==> src/rtl/pipe_pkg.sv <==
// Shared definitions for the pipeline stage register: state encoding and the
// default bubble instruction.
package pipe_pkg;

  typedef enum logic [1:0] {
    PS_EMPTY = 2'd0,
    PS_FULL  = 2'd1,
    PS_SKID  = 2'd2
  } pipe_state_e;

  // MIPS sll $0,$0,0
  localparam logic [31:0] MIPS_NOP = 32'h0000_0000;

endpackage

==> src/rtl/pipe_entry_reg.sv <==
// One pipeline entry: a valid bit plus instruction / PC+4 / PC payload.
// Clearing drops the valid bit and parks the instruction at the NOP value.
module pipe_entry_reg
  import pipe_pkg::*;
#(
  parameter int                     INSTR_WIDTH = 32,
  parameter int                     ADDR_WIDTH  = 32,
  parameter logic [INSTR_WIDTH-1:0] NOP_VALUE   = INSTR_WIDTH'(MIPS_NOP)
) (
  input  logic                   clk,
  input  logic                   rst_n,
  input  logic                   load_i,
  input  logic                   clear_i,
  input  logic [INSTR_WIDTH-1:0] instr_i,
  input  logic [ADDR_WIDTH-1:0]  pc4_i,
  input  logic [ADDR_WIDTH-1:0]  pc_i,
  output logic                   valid_o,
  output logic [INSTR_WIDTH-1:0] instr_o,
  output logic [ADDR_WIDTH-1:0]  pc4_o,
  output logic [ADDR_WIDTH-1:0]  pc_o
);

  logic                   valid_q;
  logic [INSTR_WIDTH-1:0] instr_q;
  logic [ADDR_WIDTH-1:0]  pc4_q;
  logic [ADDR_WIDTH-1:0]  pc_q;

  // PC fields keep their last value on clear; only the instruction is forced.
  always_ff @(posedge clk or negedge rst_n) begin
    if (!rst_n) begin
      valid_q <= 1'b0;
      instr_q <= NOP_VALUE;
      pc4_q   <= '0;
      pc_q    <= '0;
    end else if (clear_i) begin
      valid_q <= 1'b0;
      instr_q <= NOP_VALUE;
    end else if (load_i) begin
      valid_q <= 1'b1;
      instr_q <= instr_i;
      pc4_q   <= pc4_i;
      pc_q    <= pc_i;
    end
  end

  assign valid_o = valid_q;
  assign instr_o = instr_q;
  assign pc4_o   = pc4_q;
  assign pc_o    = pc_q;

endmodule

==> src/rtl/pipe_stage_skid.sv <==
// Fetch/decode stage register with ready/valid handshake, flush, global
// enable freeze, optional one-entry skid buffer and a saturating bubble counter.
module pipe_stage_skid
  import pipe_pkg::*;
#(
  parameter int                     INSTR_WIDTH = 32,
  parameter int                     ADDR_WIDTH  = 32,
  parameter logic [INSTR_WIDTH-1:0] NOP_VALUE   = INSTR_WIDTH'(MIPS_NOP),
  parameter bit                     SKID        = 1'b1,
  parameter int                     CNT_WIDTH   = 16
) (
  input  logic                   clk,
  input  logic                   reset,
  input  logic                   enable,
  input  logic                   flush,
  input  logic                   in_valid,
  output logic                   in_ready,
  input  logic [INSTR_WIDTH-1:0] Instruction_In,
  input  logic [ADDR_WIDTH-1:0]  PC_4_In,
  input  logic [ADDR_WIDTH-1:0]  PC,
  output logic                   out_valid,
  input  logic                   out_ready,
  output logic [INSTR_WIDTH-1:0] Instruction_Out,
  output logic [ADDR_WIDTH-1:0]  PC_4_Out,
  output logic [ADDR_WIDTH-1:0]  PC_Out,
  output logic [CNT_WIDTH-1:0]   bubble_count
);

  pipe_state_e state_q, state_d;

  logic in_xfer, out_xfer;
  logic main_load, main_clear, main_from_skid;
  logic skid_load, skid_clear;

  logic                   main_valid, skid_valid;
  logic [INSTR_WIDTH-1:0] main_instr, skid_instr, main_instr_in;
  logic [ADDR_WIDTH-1:0]  main_pc4, skid_pc4, main_pc4_in;
  logic [ADDR_WIDTH-1:0]  main_pc, skid_pc, main_pc_in;

  logic [CNT_WIDTH-1:0] bubble_q, bubble_d;

  assign in_xfer  = in_valid & in_ready;
  assign out_xfer = main_valid & out_ready & enable;

  always_comb begin
    state_d        = state_q;
    main_load      = 1'b0;
    main_clear     = 1'b0;
    main_from_skid = 1'b0;
    skid_load      = 1'b0;
    skid_clear     = 1'b0;
    if (enable) begin
      if (flush) begin
        state_d    = PS_EMPTY;
        main_clear = 1'b1;
        skid_clear = 1'b1;
      end else begin
        case (state_q)
          PS_EMPTY: begin
            if (in_xfer) begin
              main_load = 1'b1;
              state_d   = PS_FULL;
            end
          end
          PS_FULL: begin
            if (in_xfer && out_xfer) begin
              main_load = 1'b1;
            end else if (in_xfer && SKID) begin
              skid_load = 1'b1;
              state_d   = PS_SKID;
            end else if (out_xfer) begin
              main_clear = 1'b1;
              state_d    = PS_EMPTY;
            end
          end
          PS_SKID: begin
            // Older beat leaves, skid entry slides into main on the same edge.
            if (out_xfer) begin
              main_load      = 1'b1;
              main_from_skid = 1'b1;
              skid_clear     = 1'b1;
              state_d        = PS_FULL;
            end
          end
          default: begin
            state_d    = PS_EMPTY;
            main_clear = 1'b1;
            skid_clear = 1'b1;
          end
        endcase
      end
    end
  end

  always_comb begin
    bubble_d = bubble_q;
    if (enable && !main_valid && (bubble_q != {CNT_WIDTH{1'b1}})) begin
      bubble_d = bubble_q + 1'b1;
    end
  end

  always_ff @(posedge clk or negedge reset) begin
    if (!reset) begin
      state_q  <= PS_EMPTY;
      bubble_q <= '0;
    end else begin
      state_q  <= state_d;
      bubble_q <= bubble_d;
    end
  end

  assign main_instr_in = main_from_skid ? skid_instr : Instruction_In;
  assign main_pc4_in   = main_from_skid ? skid_pc4   : PC_4_In;
  assign main_pc_in    = main_from_skid ? skid_pc    : PC;

  pipe_entry_reg #(
    .INSTR_WIDTH (INSTR_WIDTH),
    .ADDR_WIDTH  (ADDR_WIDTH),
    .NOP_VALUE   (NOP_VALUE)
  ) main_u (
    .clk     (clk),
    .rst_n   (reset),
    .load_i  (main_load),
    .clear_i (main_clear),
    .instr_i (main_instr_in),
    .pc4_i   (main_pc4_in),
    .pc_i    (main_pc_in),
    .valid_o (main_valid),
    .instr_o (main_instr),
    .pc4_o   (main_pc4),
    .pc_o    (main_pc)
  );

  generate
    if (SKID) begin : g_skid
      logic in_ready_q;

      pipe_entry_reg #(
        .INSTR_WIDTH (INSTR_WIDTH),
        .ADDR_WIDTH  (ADDR_WIDTH),
        .NOP_VALUE   (NOP_VALUE)
      ) skid_u (
        .clk     (clk),
        .rst_n   (reset),
        .load_i  (skid_load),
        .clear_i (skid_clear),
        .instr_i (Instruction_In),
        .pc4_i   (PC_4_In),
        .pc_i    (PC),
        .valid_o (skid_valid),
        .instr_o (skid_instr),
        .pc4_o   (skid_pc4),
        .pc_o    (skid_pc)
      );

      // Ready comes from a flop so out_ready never reaches in_ready combinationally.
      always_ff @(posedge clk or negedge reset) begin
        if (!reset) begin
          in_ready_q <= 1'b1;
        end else begin
          in_ready_q <= (state_d != PS_SKID);
        end
      end

      assign in_ready = reset & enable & in_ready_q;
    end else begin : g_noskid
      assign skid_valid = 1'b0;
      assign skid_instr = NOP_VALUE;
      assign skid_pc4   = '0;
      assign skid_pc    = '0;
      assign in_ready   = reset & enable & (!main_valid | out_ready);
    end
  endgenerate

  assign out_valid       = main_valid;
  assign Instruction_Out = main_instr;
  assign PC_4_Out        = main_pc4;
  assign PC_Out          = main_pc;
  assign bubble_count    = bubble_q;

endmodule

==> config.mk <==
export PLATFORM = ihp-sg13g2
export DESIGN_NAME = pipe_stage_skid
export DESIGN_NICKNAME = d
export VERILOG_FILES = /design/src/rtl/pipe_pkg.sv /design/src/rtl/pipe_entry_reg.sv /design/src/rtl/pipe_stage_skid.sv
export SDC_FILE = /design/constraint.sdc
export NUM_CORES = 1
export LEC_CHECK = 0
export BUFFER_PORTS_ARGS = -buffer_cell sg13g2_buf_2
export CORE_MARGIN = 18
export CORE_UTILIZATION = 50
export CTS_CLUSTER_SIZE = 5
export DETAILED_ROUTE_END_ITERATION = 16
export GPL_ROUTABILITY_DRIVEN = 0
export PLACE_DENSITY = 0.79
export SLEW_MARGIN = 30
export SYNTH_ARGS = -nofsm -noshare
export SYNTH_HDL_FRONTEND = slang
export SYNTH_SLANG_ARGS = --single-unit
==> constraint.sdc <==
create_clock -name clk -period 1.4 [get_ports clk]
set_clock_uncertainty 0.2 [all_clocks]
set_input_delay 0.07 -clock clk [delete_from_list [all_inputs] [get_ports clk]]
set_output_delay 0.07 -clock clk [all_outputs]
set_load 0.1 [all_outputs]
* Word level (Yosys, flattened, before mapping)
Index checks and enable logic that the tools add are counted.
** Word-level totals
- Input bits :: 102
- Register bits :: 212
- RAM bits :: 0
- Output and inout bits :: 114
- Logic and storage cells :: 71
- Bits in read-only memories :: 0
- Bits in latches :: 0
- Memories kept :: 0
** Operators by class
- $add $sub $neg :: 1
- Multiply operators :: 0
- Divide/modulo/power cells :: 0
- Reductions and logical operators :: 11
- Eq/ne operators :: 4
- $lt $le $gt $ge :: 0
- Shift-type cells :: 0
- Bitwise logic cells :: 7
- Multiplexer cells :: 38
** Operators with widths (number)
- 32-bit two-way mux :: 7
- 1-bit two-way mux :: 20
- 16-bit by 1-bit adder with 16-bit output (second input constant) :: 1
- 16-bit inequality test (second input constant) :: 1
- 2-bit two-way mux :: 7
- 2-bit one-hot mux with 3 select lines :: 1
- 1-bit AND :: 5
- 1-bit one-hot mux with 2 select lines :: 2
- 2-bit AND reduction :: 2
- 2-bit nonzero test :: 2
- 2-bit OR reduction :: 2
- 1-bit logical AND :: 3
- 1-bit one-hot mux with 3 select lines :: 1
- 2-bit by 1-bit == test with 1-bit output (second input constant) :: 1
- 2-bit == test (second input constant) :: 1
- 2-bit logical NOT :: 1
- 2-bit inequality test (second input constant) :: 1
- 1-bit NOT :: 2
- 1-bit logical NOT :: 1

* Depth between registers and ports, before layout
Gate-level depths: netlist of the first run.
- Depth after elaboration :: 10
- Depth in mapped cells :: 9
- Gate-level depth less buffers :: 5

* By module
From an unflattened synthesis of the first run, not the netlist that was laid out.
** Unflattened totals
- Cell total of the unflattened synthesis :: 772
- Area total of the unflattened synthesis :: 17966.2 µm²
** Modules (own cells, without submodules)
- pipe_entry_reg :: cells each 278, sequential area each 4751.9 µm², area an instance 7156.0 µm², times used 2
- pipe_stage_skid :: cells each 216, sequential area each 930.8 µm², area an instance 3654.2 µm², times used 1

* Least setup slack after synthesis of the first run
Ideal clock, no wire load.
- Path kind :: flip-flop to flip-flop
- Start :: register main_u.valid_q, in the netlist main_u.valid_o
- End :: register main_u.pc4_q[16], in the netlist main_u.pc4_o[16]
- Cell stages (with the launch flop) :: 8
- Library setup time :: 0.126 ns
- Period minus slack after synthesis :: 1.764 ns
- Data required time :: 1.074 ns
- Arrival time :: 1.438 ns
- Path buffers :: 3
- Path slack :: -0.364 ns
- Cells stage by stage :: dfrbpq_1 -> nand2_2 -> nor4_1 -> buf_2 -> buf_8 -> buf_2 -> mux2_1 -> mux2_1
** On the way
- Longest elaborated chain between the ends :: 10
- Elaborated cells on any way between the ends :: 19
- Those cells by class :: 14 x mux; 3 x bitwise; 2 x reduce/logical
** RTL lines
- from (decl) :: RTL line pipe_entry_reg.sv:23 : logic valid_q;
- from (signal assigned) :: RTL line pipe_entry_reg.sv:31 : valid_q <= 1'b0;
- from (signal assigned) :: RTL line pipe_entry_reg.sv:36 : valid_q <= 1'b0;
- from (signal assigned) :: RTL line pipe_entry_reg.sv:39 : valid_q <= 1'b1;
- 1-bit AND * (2 in series) :: RTL line pipe_stage_skid.sv:43 : assign out_xfer = main_valid & out_ready & enable;
- 1-bit two-way mux :: RTL line pipe_stage_skid.sv:71, pipe_stage_skid.sv:78
- 1-bit two-way mux :: RTL line pipe_stage_skid.sv:68 : end else if (in_xfer && SKID) begin
- 1-bit two-way mux :: RTL line pipe_stage_skid.sv:66 : if (in_xfer && out_xfer) begin
- 1-bit one-hot mux with 2 select lines :: RTL line pipe_stage_skid.sv:58 : case (state_q)
- 1-bit two-way mux :: RTL line pipe_stage_skid.sv:53 : if (flush) begin
- 1-bit two-way mux :: RTL line pipe_stage_skid.sv:52 : if (enable) begin
- 1-bit NOT (no source line)
- 2-bit AND reduction (no source line)
- to (signal assigned) :: RTL line pipe_entry_reg.sv:41 : pc4_q <= pc4_i;
- to (decl) :: RTL line pipe_entry_reg.sv:25 : logic [ADDR_WIDTH-1:0] pc4_q;
Every way passes the cells marked *; elsewhere a longest branch is shown, timed or not.
A chain may end at the register's enable or synchronous reset.

* Worst setup path in the final report of the first run
- Start :: register g_skid.in_ready_q
- End :: register g_skid.skid_u.pc4_q[2], in the netlist g_skid.skid_u.pc4_o[2]
** On the way
- Longest elaborated chain between the ends :: 8
- Elaborated cells on any way between the ends :: 9
- Those cells by class :: 5 x mux; 2 x bitwise; 2 x reduce/logical
** RTL lines
- from (decl) :: RTL line pipe_stage_skid.sv:136 : logic in_ready_q;
- from (signal assigned) :: RTL line pipe_stage_skid.sv:161 : in_ready_q <= (state_d != PS_SKID);
- 1-bit AND * :: RTL line pipe_stage_skid.sv:165 : assign in_ready = reset & enable & in_ready_q;
- 1-bit AND * :: RTL line pipe_stage_skid.sv:42 : assign in_xfer = in_valid & in_ready;
- 1-bit two-way mux or 1-bit logical AND (tied branches) :: RTL line pipe_stage_skid.sv:68, pipe_stage_skid.sv:66
- 1-bit two-way mux * :: RTL line pipe_stage_skid.sv:66
- 1-bit two-way mux * :: RTL line pipe_stage_skid.sv:58
- 1-bit two-way mux * :: RTL line pipe_stage_skid.sv:53
- 1-bit two-way mux * :: RTL line pipe_stage_skid.sv:52
- 2-bit AND reduction (no source line) *
- to (signal assigned) :: RTL line pipe_entry_reg.sv:41
- to (decl) :: RTL line pipe_entry_reg.sv:25
Marked as above.

==> summary.txt, run 1 <==
Die
  – I/O pin total: 216
  – Starting Density: 0.506
  – Die height: 223 microns
  – TAP cells: 0
  – Die outline area: 0.0496 sq mm
  – Die X-Extent: 223 microns
  – Core Area: 0.0345 sq mm
  – Cell row count: 49

Setup path
  – FF-to-FF path depth: 8
  – Arrival @ worst endpoint: 1430 ps
  – Worst setup SP type: register
  – Worst reg2reg endpoint: g_skid.skid_u.pc4_o[2]
  – CP Class: reg -> reg
  – Worst reg2reg setup slack: -60 ps
  – Worst Setup End Kind: register
  – Crit path required time: 1380 ps
  – CP Max Fanout: 7
  – FF-to-FF Start: g_skid.in_ready_q

STA
  – Hold Fails Final Rpt: 0
  – Worst slew pin tran: 250 ps
  – Fmax: 687 MHz
  – Worst slew margin: 0.900
  – Final setup fails: 50
  – Fin. max-slew vios: 0
  – PnR worst setup slack: -55.3 ps
  – Final hold slack: between 30 and 40 ps
  – Part of the cycle the worst path needs: 1.04
  – RSZ-0062 raised after global routing: true
  – Max-fanout violation count: 0
  – Final min period: 1460 ps

Synth
  – Mean Syn Cell Area: 22.5 sq um
  – Share of the synthesized area in the top cell type: 0.596
  – Netlist cell types: 32
  – Synthesis-stage register bit count: ~210
  – Synth Cell Area: about 0.017 sq mm
  – Yosys warns: 1
  – Synthesized instance count: 776
  – Register area share after synthesis: 0.596
  – Most numerous cell in the Yosys netlist: dfrbpq_1
  – Post-synth top cells: dfrbpq_1 (212), mux2_1 (196), nand2_1 (74)
  – Syn nets: 878
  – Synth area leader: dfrbpq_1
  – Area contributors post-synth: dfrbpq_1 (60%), mux2_1 (20%), o21ai_1 (3.7%)
  – Ys flop type: dfrbpq_1

Global route
  – GRT busiest layer: Metal2
  – Initial antenna violation count: 0
  – Vias in the first global route: a little under 8,000
  – First-pass GRT wire length: 58.4 mm
  – GRT Metal4 Usage: 0.00133
  – Metal2 usage: 0.280
  – GRT Metal3 Usage: 0.142
  – Largest net degree at the start of global routing: 9
  – GR Util All Layers: 0.102
  – GRT overflow: 0

Placed design
  – Placed Instance Area: a little over 0.02 sq mm
  – Hpwl dp: 26.3 mm
  – Setup WS pre-CTS: -122 ps
  – IO Port Bufs: about 220

Layout
  – Diode count: 0
  – Fin nets: 1,361
  – Share of post-route cells with drive strength above 1: 0.333
  – Synth-to-Final Area Change: 47.3%
  – Final core utilization: 0.744
  – Fillcell total: 1,255
  – Final instance area: 0.0257 sq mm

Outcome
  – Status: finished with violations
  – Failing checks: setup timing

Clock network
  – Longest Clk Path Bufs: 3
  – Htree depth: 3
  – Clock Sinks: 212
  – Root Buffer Master: buf_8
  – CTS tree: built
  – CTS Buf Count: 52
  – Clk slew on worst S/H paths: roughly 30 ps
  – Clock insertion delay at the later pin of the skew report: 320 ps

Power
  – PwrDens: 877 mW/mm^2
  – Worst vdd ir: 15.0 mV
  – Total Power: approximately 23 mW
  – Leakage: around 850 nW

Min path
  – Worst min path class: in -> reg
  – Min-delay src: out_ready
  – Worst Hold End: state_q[1]
  – Hold Path Stages: 5

Drt
  – Vias post-DR: 7,693
  – Drc violations: 0
  – WL/cell: 32.2 microns
  – Drt first pass iters: 5
  – Via-per-instance ratio: slightly above 6
  – Final ANT Viol Nets: 0
  – Final WL: 40.8 mm
  – Initial DRC count: between 400 and 500

Job
  – Max_cap viols: 0
where the power goes:
group          switching (mW)  total [mW]  internal [mW]
Clock                    2.21        7.73           5.52
Sequential              0.446        10.0           9.60
Combinational            3.45        4.74           1.29
worst max-delay path by stage:
stage	to	depth (start not counted)	start
final	g_skid.skid_u.pc4_o[2]	8	g_skid.in_ready_q
after global routing	g_skid.skid_u.pc4_o[2]	8	g_skid.in_ready_q
after CTS	g_skid.skid_u.instr_o[19]	9	g_skid.in_ready_q
after detailed placement	g_skid.skid_u.instr_o[19]	9	g_skid.in_ready_q
after global placement	g_skid.skid_u.pc4_o[9]	6	state_q[1]
after floorplan	main_u.pc4_o[12]	8	main_u.valid_o
critical path: stages (launching register included):
cell      delay, ps
dfrbpq_1        160
nand3b_1        150
nor3_2          130
nand4_1         110
buf_2           120
buf_8           100
buf_16           90
buf_16           80
mux2_1          170
metrics by stage:
step | TNS, ps | instances
after floorplan | -8170 | 776
after global placement | -59.5 | 1073
final | -958 | 1270
after global routing | -8400 | 1270
after CTS | -187 | 1245
after detailed placement | -2060 | 1074
cells by family after synthesis:
kind of cell	Yosys count	synth area share
flops	212	0.596
xor+xnor	1	0.000832
mux	197	0.205
compound gates	126	0.0672
simple gates	147	0.0709
buf+inv	93	0.0605
what timing repair did:
item	in CTS	in global routing
endpoints found under the setup margin	72	203
hold buffers	99	1
gates resized for setup	47	86
setup buffers	7	24
hold endpoints to repair	198	2
pin swaps	21	17
area by class of cell:
class	count	area, sq um	area share
flip-flops and latches	212	10400	0.406
repair buffers	477	6440	0.251
clock buffers	65	2460	0.0959
multi-input cells	471	6110	0.238
inverters	45	247	0.00961
state kept, by name, indices dropped and copies added (netlist names):
signal,cells
main_u.pc4_o,32
main_u.instr_o,32
g_skid.skid_u.instr_o,32
main_u.pc_o,32
g_skid.in_ready_q,1
g_skid.skid_u.pc4_o,32
state_q,2
bubble_count,16
main_u.valid_o,1
g_skid.skid_u.pc_o,32
layout by cell type, fill, tap and decap left out, drive strengths merged, types with 3 or more instances in the layout:
master,n
a21oi,50
mux2,197
buf,442
nand3,6
nand2,75
a21o,3
nand4,3
nor2b,34
nor3,5
o21ai,71
and2,5
nor2,10
inv,45
dfrbpq,212
dlygate4sd3,100
routing by layer:
layer   wire length, microns  vias to the layer above
Metal1                     -                     3827
Metal2                 23800                     3676
Metal3                 15800                      190
Metal4                  1310                        0
Metal5                     0                        -
No activity file was read; power rests on OpenSTA's default activity.
==> run 2: changes to the inputs <==
--- a/config.mk
+++ b/config.mk
@@ -7,11 +7,11 @@
 export LEC_CHECK = 0
 export BUFFER_PORTS_ARGS = -buffer_cell sg13g2_buf_2
 export CORE_MARGIN = 18
-export CORE_UTILIZATION = 50
+export CORE_UTILIZATION = 55
 export CTS_CLUSTER_SIZE = 5
 export DETAILED_ROUTE_END_ITERATION = 16
 export GPL_ROUTABILITY_DRIVEN = 0
-export PLACE_DENSITY = 0.79
+export PLACE_DENSITY = 0.82
 export SLEW_MARGIN = 30
 export SYNTH_ARGS = -nofsm -noshare
 export SYNTH_HDL_FRONTEND = slang
==> constraint.sdc (replaced) <==
create_clock -name clk -period 1.55 [get_ports clk]
set_clock_uncertainty 0.2 [all_clocks]
set_input_delay 0.0775 -clock clk [delete_from_list [all_inputs] [get_ports clk]]
set_output_delay 0.0775 -clock clk [all_outputs]
set_load 0.1 [all_outputs]
==> run 2 against run 1 <==
Against the previous run: the run now ends clean; non-clock buffer count shrank 34; worst hold slack lost 33 ps; combinational power is 12% lower; first-iteration DRC count up 14%; critical path depth grew 1; via count is 4.8% lower; register-to-register slack better by 130 ps; count of clock-buffer cells in the layout increased by 2; routed wire length fell by 6.2%; sequential cell count stayed put.
==> summary.txt, run 2 (synthesis gave the netlist of run 1 again) <==
Outcome
  – Status: completed (was finished with violations)

Die
  – Starting Density: 0.565 (was 0.506)
  – Die outline area: 0.0458 sq mm (was 0.0496 sq mm)
  – Cell row count: 46 (was 49)
  – Die height: 214 microns (was 223 microns)
  – Die X-Extent: 214 microns (was 223 microns)
  – Core Area: 0.0309 sq mm (was 0.0345 sq mm)
  – TAP cells: 0 (unchanged)
  – I/O pin total: 216 (unchanged)

Layout
  – Share of post-route cells with drive strength above 1: 0.278 (was 0.333)
  – Synth-to-Final Area Change: 37.9% (was 47.3%)
  – Most frequent cells in the layout: buf_2 (232), dfrbpq_1 (198), mux2_1 (196) (was buf_2 (237), mux2_1 (196), dfrbpq_1 (195))
  – Fillcell total: 1,046 (was 1,255)
  – Final instance area: 0.0240 sq mm (was 0.0257 sq mm)
  – Non-filler cells, final: 1,238 (was 1,270)
  – Fin nets: 1,327 (was 1,361)
  – Commonest non-fill, non-tap cell in the layout: buf_2 (unchanged)
  – Diode count: 0 (unchanged)

Setup path
  – Worst reg2reg endpoint: main_u.pc_o[17] (was g_skid.skid_u.pc4_o[2])
  – Worst setup SP type: input port (was register)
  – CP Buf/Inv Count: 6 (was 4)
  – CP Max Fanout: 8 (was 7)
  – CP top delay family: buffers and inverters (was simple AND/OR/NAND/NOR gates)
  – Crit path required time: 1530 ps (was 1380 ps)
  – CP Class: in -> reg (was reg -> reg)
  – Worst reg2reg setup slack: 70 ps (was -60 ps)
  – FF-to-FF Start: main_u.valid_o (was g_skid.in_ready_q)
  – Arrival @ worst endpoint: 1470 ps (was 1430 ps)
  – Most used cell, CP: buf_2 (was buf_16)
  – CP max stage cell: dlygate4sd3_1 (was mux2_1)
  – FF-to-FF path depth: 8 (unchanged)
  – Worst Setup End Kind: register (unchanged)
  – CP max stage delay: 370 ps (was 170 ps)
  – CP Cell Sequence: dlygate4sd3_1 -> buf_2 -> nor4_2 -> buf_2 -> buf_4 -> buf_8 -> buf_2 -> mux2_1 -> mux2_1 (was nand3b_1 -> nor3_2 -> nand4_1 -> buf_2 -> buf_8 -> buf_16 -> buf_16 -> mux2_1)
  – Critical path depth: 9 (was 8)

Global route
  – First-pass GRT wire length: 57.5 mm (was 58.4 mm)
  – GR Util All Layers: 0.109 (was 0.102)
  – Largest net degree at the start of global routing: 9 (unchanged)
  – Vias in the first global route: 7,688 (was 7,835)
  – Initial antenna violation count: 0 (unchanged)
  – GRT overflow: 0 (unchanged)

Drt
  – Drc violations: 0 (unchanged)
  – Via-per-instance ratio: 5.92 (was 6.06)
  – Initial DRC count: 484 (was 426)
  – Final ANT Viol Nets: 0 (unchanged)
  – Drt first pass iters: 5 (unchanged)
  – WL/cell: 30.9 microns (was 32.2 microns)
  – Final WL: 38.3 mm (was 40.8 mm)
  – Vias post-DR: 7,323 (was 7,693)

STA
  – Fin. max-slew vios: 0 (unchanged)
  – Final min period: 1490 ps
  – Part of the cycle the worst path needs: 0.961
  – Worst slew margin: 0.900 (about the same)
  – Max-fanout violation count: 0 (unchanged)
  – Worst slew pin tran: 251 ps (was 250 ps)
  – Hold Fails Final Rpt: 0 (unchanged)
  – Final setup fails: 0 (was 50)
  – Fmax: 671 MHz

Placed design
  – IO Port Bufs: 215 (unchanged)
  – Hpwl dp: 25.7 mm (was 26.3 mm)
  – Placed Instances: 1,066 (was 1,074)
  – Placed Instance Area: 0.0197 sq mm (was 0.0202 sq mm)

Job
  – Max_cap viols: 0 (unchanged)

Clock network
  – CTS tree: built (unchanged)
  – Clk slew on worst S/H paths: 20 ps (was 30 ps)
  – Clock insertion delay at the later pin of the skew report: 310 ps (was 320 ps)
  – CTS Buf Count: 52 (unchanged)
  – Htree depth: 3 (unchanged)
  – Longest Clk Path Bufs: 3 (unchanged)
  – Clock Sinks: 212 (unchanged)
  – Root Buffer Master: buf_8 (unchanged)

Power
  – Worst vdd ir: 34.1 mV (was 15.0 mV)
  – Leakage: 692 nW (was 853 nW)
  – PwrDens: 842 mW/mm^2 (was 877 mW/mm^2)

Min path
  – Worst min path class: in -> async (was in -> reg)
run 2: cell types whose count changed in the layout (fill, tap and decap cells not counted), moves of 2 or more:
cell / change
a21oi_1: -2
a21oi_2: +2
buf_2: -5
buf_8: -21
dfrbpq_1: +3
nand2_1: +25
dfrbpq_2: -3
buf_16: -25
buf_1: +19
nand2_2: -25
run 2: layout make-up:
cell class                 count  area [sq um]  area share
inverter                      45           245      0.0102
multi-input combinational    471          6020       0.250
sequential                   212         10400       0.433
clock buffer                  67          2480       0.103
timing repair buffer         443          4890       0.203
run 2: worst reg2reg max path, stage by stage (launching register included):
cell      delay (ps)
dfrbpq_2         200
nand2_2           70
nor4_2           120
buf_2            120
buf_4            120
buf_8             90
buf_2            130
mux2_1           180
mux2_1           120
run 2: worst max-delay path by stage:
stage | from | to
2_1_floorplan | main_u.valid_o | main_u.pc4_o[12]
3_3_place_gp | main_u.valid_o | main_u.pc_o[15]
3_5_place_dp | main_u.valid_o | main_u.instr_o[14]
4_1_cts | main_u.valid_o | main_u.instr_o[14]
5_1_grt | g_skid.in_ready_q | g_skid.in_ready_q
6_report | flush | main_u.pc_o[17]
run 2: power breakdown:
| group | internal, mW | switching [mW] | total [mW] |
|---|---|---|---|
| clock network | 5.00 | 1.99 | 6.99 |
| logic | 1.09 | 3.08 | 4.17 |
| registers | 8.67 | 0.403 | 9.07 |
| total | 14.8 | 5.47 | 20.2 |
run 2: what timing repair did:
action,in CTS,in global routing
endpoints found under the hold margin,199,0
hold buffers,99,0
endpoints found under the setup margin,24,123
gates resized for setup,13,25
setup buffers,2,6
pin swaps,1,1
run 2: through the flow:
| step | hold WS [ps] | setup slack (ps) | setup TNS [ps] | util | power, mW |
|---|---|---|---|---|---|
| after global placement | 46.0 | 49.2 | 0 | 0.638 | 13.0 |
| after CTS | 1.65 | 7.34 | 0 | 0.774 | 20.2 |
| after global routing | 5.83 | -20.4 | -36.2 | 0.779 | 20.7 |
| after detailed placement | 49.7 | -330 | -3020 | 0.639 | 13.1 |
| after floorplan | -26.9 | 7.59 | 0 | - | 12.1 |
| final | 6.76 | 60.3 | 0 | 0.779 | 20.2 |
run 2: routing by layer:
layer | routed length [microns] | track usage | vias up
Metal5 | 19 | 0 | -
Metal4 | 1130 | 0.000870 | 4
Metal3 | 15200 | 0.155 | 167
Metal2 | 22000 | 0.298 | 3400
Metal1 | - | - | 3752
==> run 3: changes to the inputs <==
--- a/config.mk
+++ b/config.mk
@@ -11,6 +11,7 @@
 export CTS_CLUSTER_SIZE = 5
 export DETAILED_ROUTE_END_ITERATION = 16
 export GPL_ROUTABILITY_DRIVEN = 0
+export MAX_ROUTING_LAYER = Metal4
 export PLACE_DENSITY = 0.82
 export SLEW_MARGIN = 30
 export SYNTH_ARGS = -nofsm -noshare
==> run 3 against run 2 <==
Against the previous run: critical path depth unchanged; sequential cell count unchanged; clock power about the same; sequential share of layout area unchanged; routed wire length up 0.14%; highest routed layer is now Metal4.
==> summary.txt, run 3 (synthesis gave the netlist of run 1 again) <==
Setup path
  – CP Max Fanout: 8 (unchanged)
  – Worst Setup End Kind: register (unchanged)
  – CP Class: in -> reg (unchanged)
  – Crit path required time: 1530 ps (about the same)
  – FF-to-FF path depth: 8 (unchanged)
  – Arrival @ worst endpoint: 1480 ps (was 1470 ps)
  – Worst setup SP type: input port (unchanged)
  – Worst reg2reg setup slack: 70 ps (about the same)
  – Worst reg2reg endpoint: main_u.pc_o[4] (was main_u.pc_o[17])
  – FF-to-FF Start: main_u.valid_o (unchanged)

Clock network
  – CTS tree: built (unchanged)
  – Root Buffer Master: buf_8 (unchanged)
  – Clk slew on worst S/H paths: 20 ps (about the same)
  – Htree depth: 3 (unchanged)
  – CTS Buf Count: 52 (unchanged)
  – Longest Clk Path Bufs: 3 (unchanged)
  – Clock Sinks: 212 (unchanged)
  – Clock insertion delay at the later pin of the skew report: 310 ps (about the same)

Die
  – Core Area: 0.0309 sq mm (unchanged)
  – Die height: 214 microns (unchanged)
  – Die outline area: 0.0458 sq mm (unchanged)
  – Starting Density: 0.565 (unchanged)
  – Die X-Extent: 214 microns (unchanged)
  – TAP cells: 0 (unchanged)
  – I/O pin total: 216 (unchanged)
  – Cell row count: 46 (unchanged)

Drt
  – Via-per-instance ratio: 5.97 (was 5.92)
  – WL/cell: 31.0 microns (was 30.9 microns)
  – Final ANT Viol Nets: 0 (unchanged)
  – Drt first pass iters: 5 (unchanged)
  – Initial DRC count: 462 (was 484)
  – Metal3 wire length: 15.4 mm (was 15.2 mm)
  – Final WL: 38.3 mm (about the same)
  – WL Metal4: 1.19 mm (was 1.13 mm)
  – Vias post-DR: 7,395 (was 7,323)
  – Metal2 WL: 21.8 mm (was 22.0 mm)
  – Drc violations: 0 (unchanged)

Layout
  – Share of post-route cells with drive strength above 1: 0.278 (unchanged)
  – Non-filler cells, final: 1,238 (unchanged)
  – Fin nets: 1,327 (unchanged)
  – Commonest non-fill, non-tap cell in the layout: buf_2 (unchanged)
  – Fillcell total: 1,046 (unchanged)
  – Most frequent cells in the layout: buf_2 (232), dfrbpq_1 (198), mux2_1 (196) (unchanged)
  – Synth-to-Final Area Change: 37.9% (unchanged)
  – Diode count: 0 (unchanged)

Min path
  – Worst min path class: in -> async (unchanged)

Placed design
  – Hpwl dp: 25.7 mm (unchanged)
  – IO Port Bufs: 215 (unchanged)
  – Placed Instances: 1,066 (unchanged)
  – Setup WS pre-CTS: -330 ps (unchanged)

Outcome
  – Status: completed (unchanged)

STA
  – Fin. max-slew vios: 0 (unchanged)
  – Final setup fails: 0 (unchanged)
  – Worst slew margin: 0.900 (about the same)
  – Part of the cycle the worst path needs: 0.966 (was 0.961)
  – Worst slew pin tran: 251 ps (about the same)
  – Max-fanout violation count: 0 (unchanged)
  – Final min period: 1500 ps (was 1490 ps)
  – PnR worst setup slack: 53.3 ps (was 60.3 ps)
  – Hold Fails Final Rpt: 0 (unchanged)
  – Fmax: 668 MHz (was 671 MHz)

Job
  – Max_cap viols: 0 (unchanged)

Power
  – Worst vdd ir: 34.2 mV (was 34.1 mV)
  – Leakage: 692 nW (unchanged)
  – PwrDens: 842 mW/mm^2 (about the same)

Global route
  – GRT overflow: 0 (unchanged)
  – Initial antenna violation count: 0 (unchanged)
  – First-pass GRT wire length: 57.6 mm (was 57.5 mm)
  – Vias in the first global route: 7,727 (was 7,688)
  – GR Util All Layers: 0.152 (was 0.109)
  – Largest net degree at the start of global routing: 9 (unchanged)
## run 3: final cells by class
cell class                      instances  area [sq um]  share of cell area
Clock buffer                           67          2480               0.103
Inverter                               45           245              0.0102
Multi-Input combinational cell        471          6020               0.250
Sequential cell                       212         10400               0.433
Timing Repair Buffer                  443          4890               0.203
## run 3: what timing repair did
item	CTS	global route
setup endpoints to repair	24	123
setup buffers	2	6
pin swaps	1	1
hold buffers	99	0
hold endpoints to repair	199	0
gates resized for setup	13	25
## run 3: how the worst max path moves through the flow
stage / from / endpoint / cells after the start / slack [ps]
after floorplan: main_u.valid_o / main_u.pc4_o[12] / 8 / 8
after global placement: main_u.valid_o / main_u.pc_o[15] / 7 / 50
after detailed placement: main_u.valid_o / main_u.instr_o[14] / 12 / -330
after CTS: main_u.valid_o / main_u.instr_o[14] / 11 / 7
after global routing: g_skid.in_ready_q / g_skid.in_ready_q / 7 / -20
final: flush / main_u.pc_o[4] / 9 / 50
## run 3: worst max-delay path, cell delays in order
cell           delay, ps
dlygate4sd3_1        380
buf_2                120
nor4_2               140
buf_2                120
buf_4                120
a21o_2               110
buf_8                100
buf_4                130
mux2_1               180
## run 3: metal layers
layer   up-vias  share of wire  track usage
Metal4        0          0.031     0.000870
Metal2     3461           0.57        0.298
Metal3      181           0.40        0.155
Metal5        -              0            -
Metal1     3753              -            -
## run 3: power by group
group / total [mW] / internal, mW / switching, mW
registers: 9.07 / 8.67 / 0.402
clock network: 6.99 / 5.00 / 1.99
logic: 4.17 / 1.09 / 3.08
total: 20.2 / 14.8 / 5.47
## run 3: through the flow
step,instance area [sq um],hold WS (ps),power [mW],setup TNS (ps),utilization
4_1_cts,23900,1.65,20.2,0,0.774
3_3_place_gp,19700,46.0,13.0,0,0.638
2_1_floorplan,17500,-26.9,12.1,0,-
3_5_place_dp,19700,49.7,13.1,-3020,0.639
6_report,24000,5.90,20.2,0,0.779
5_1_grt,24000,5.83,20.7,-35.1,0.779
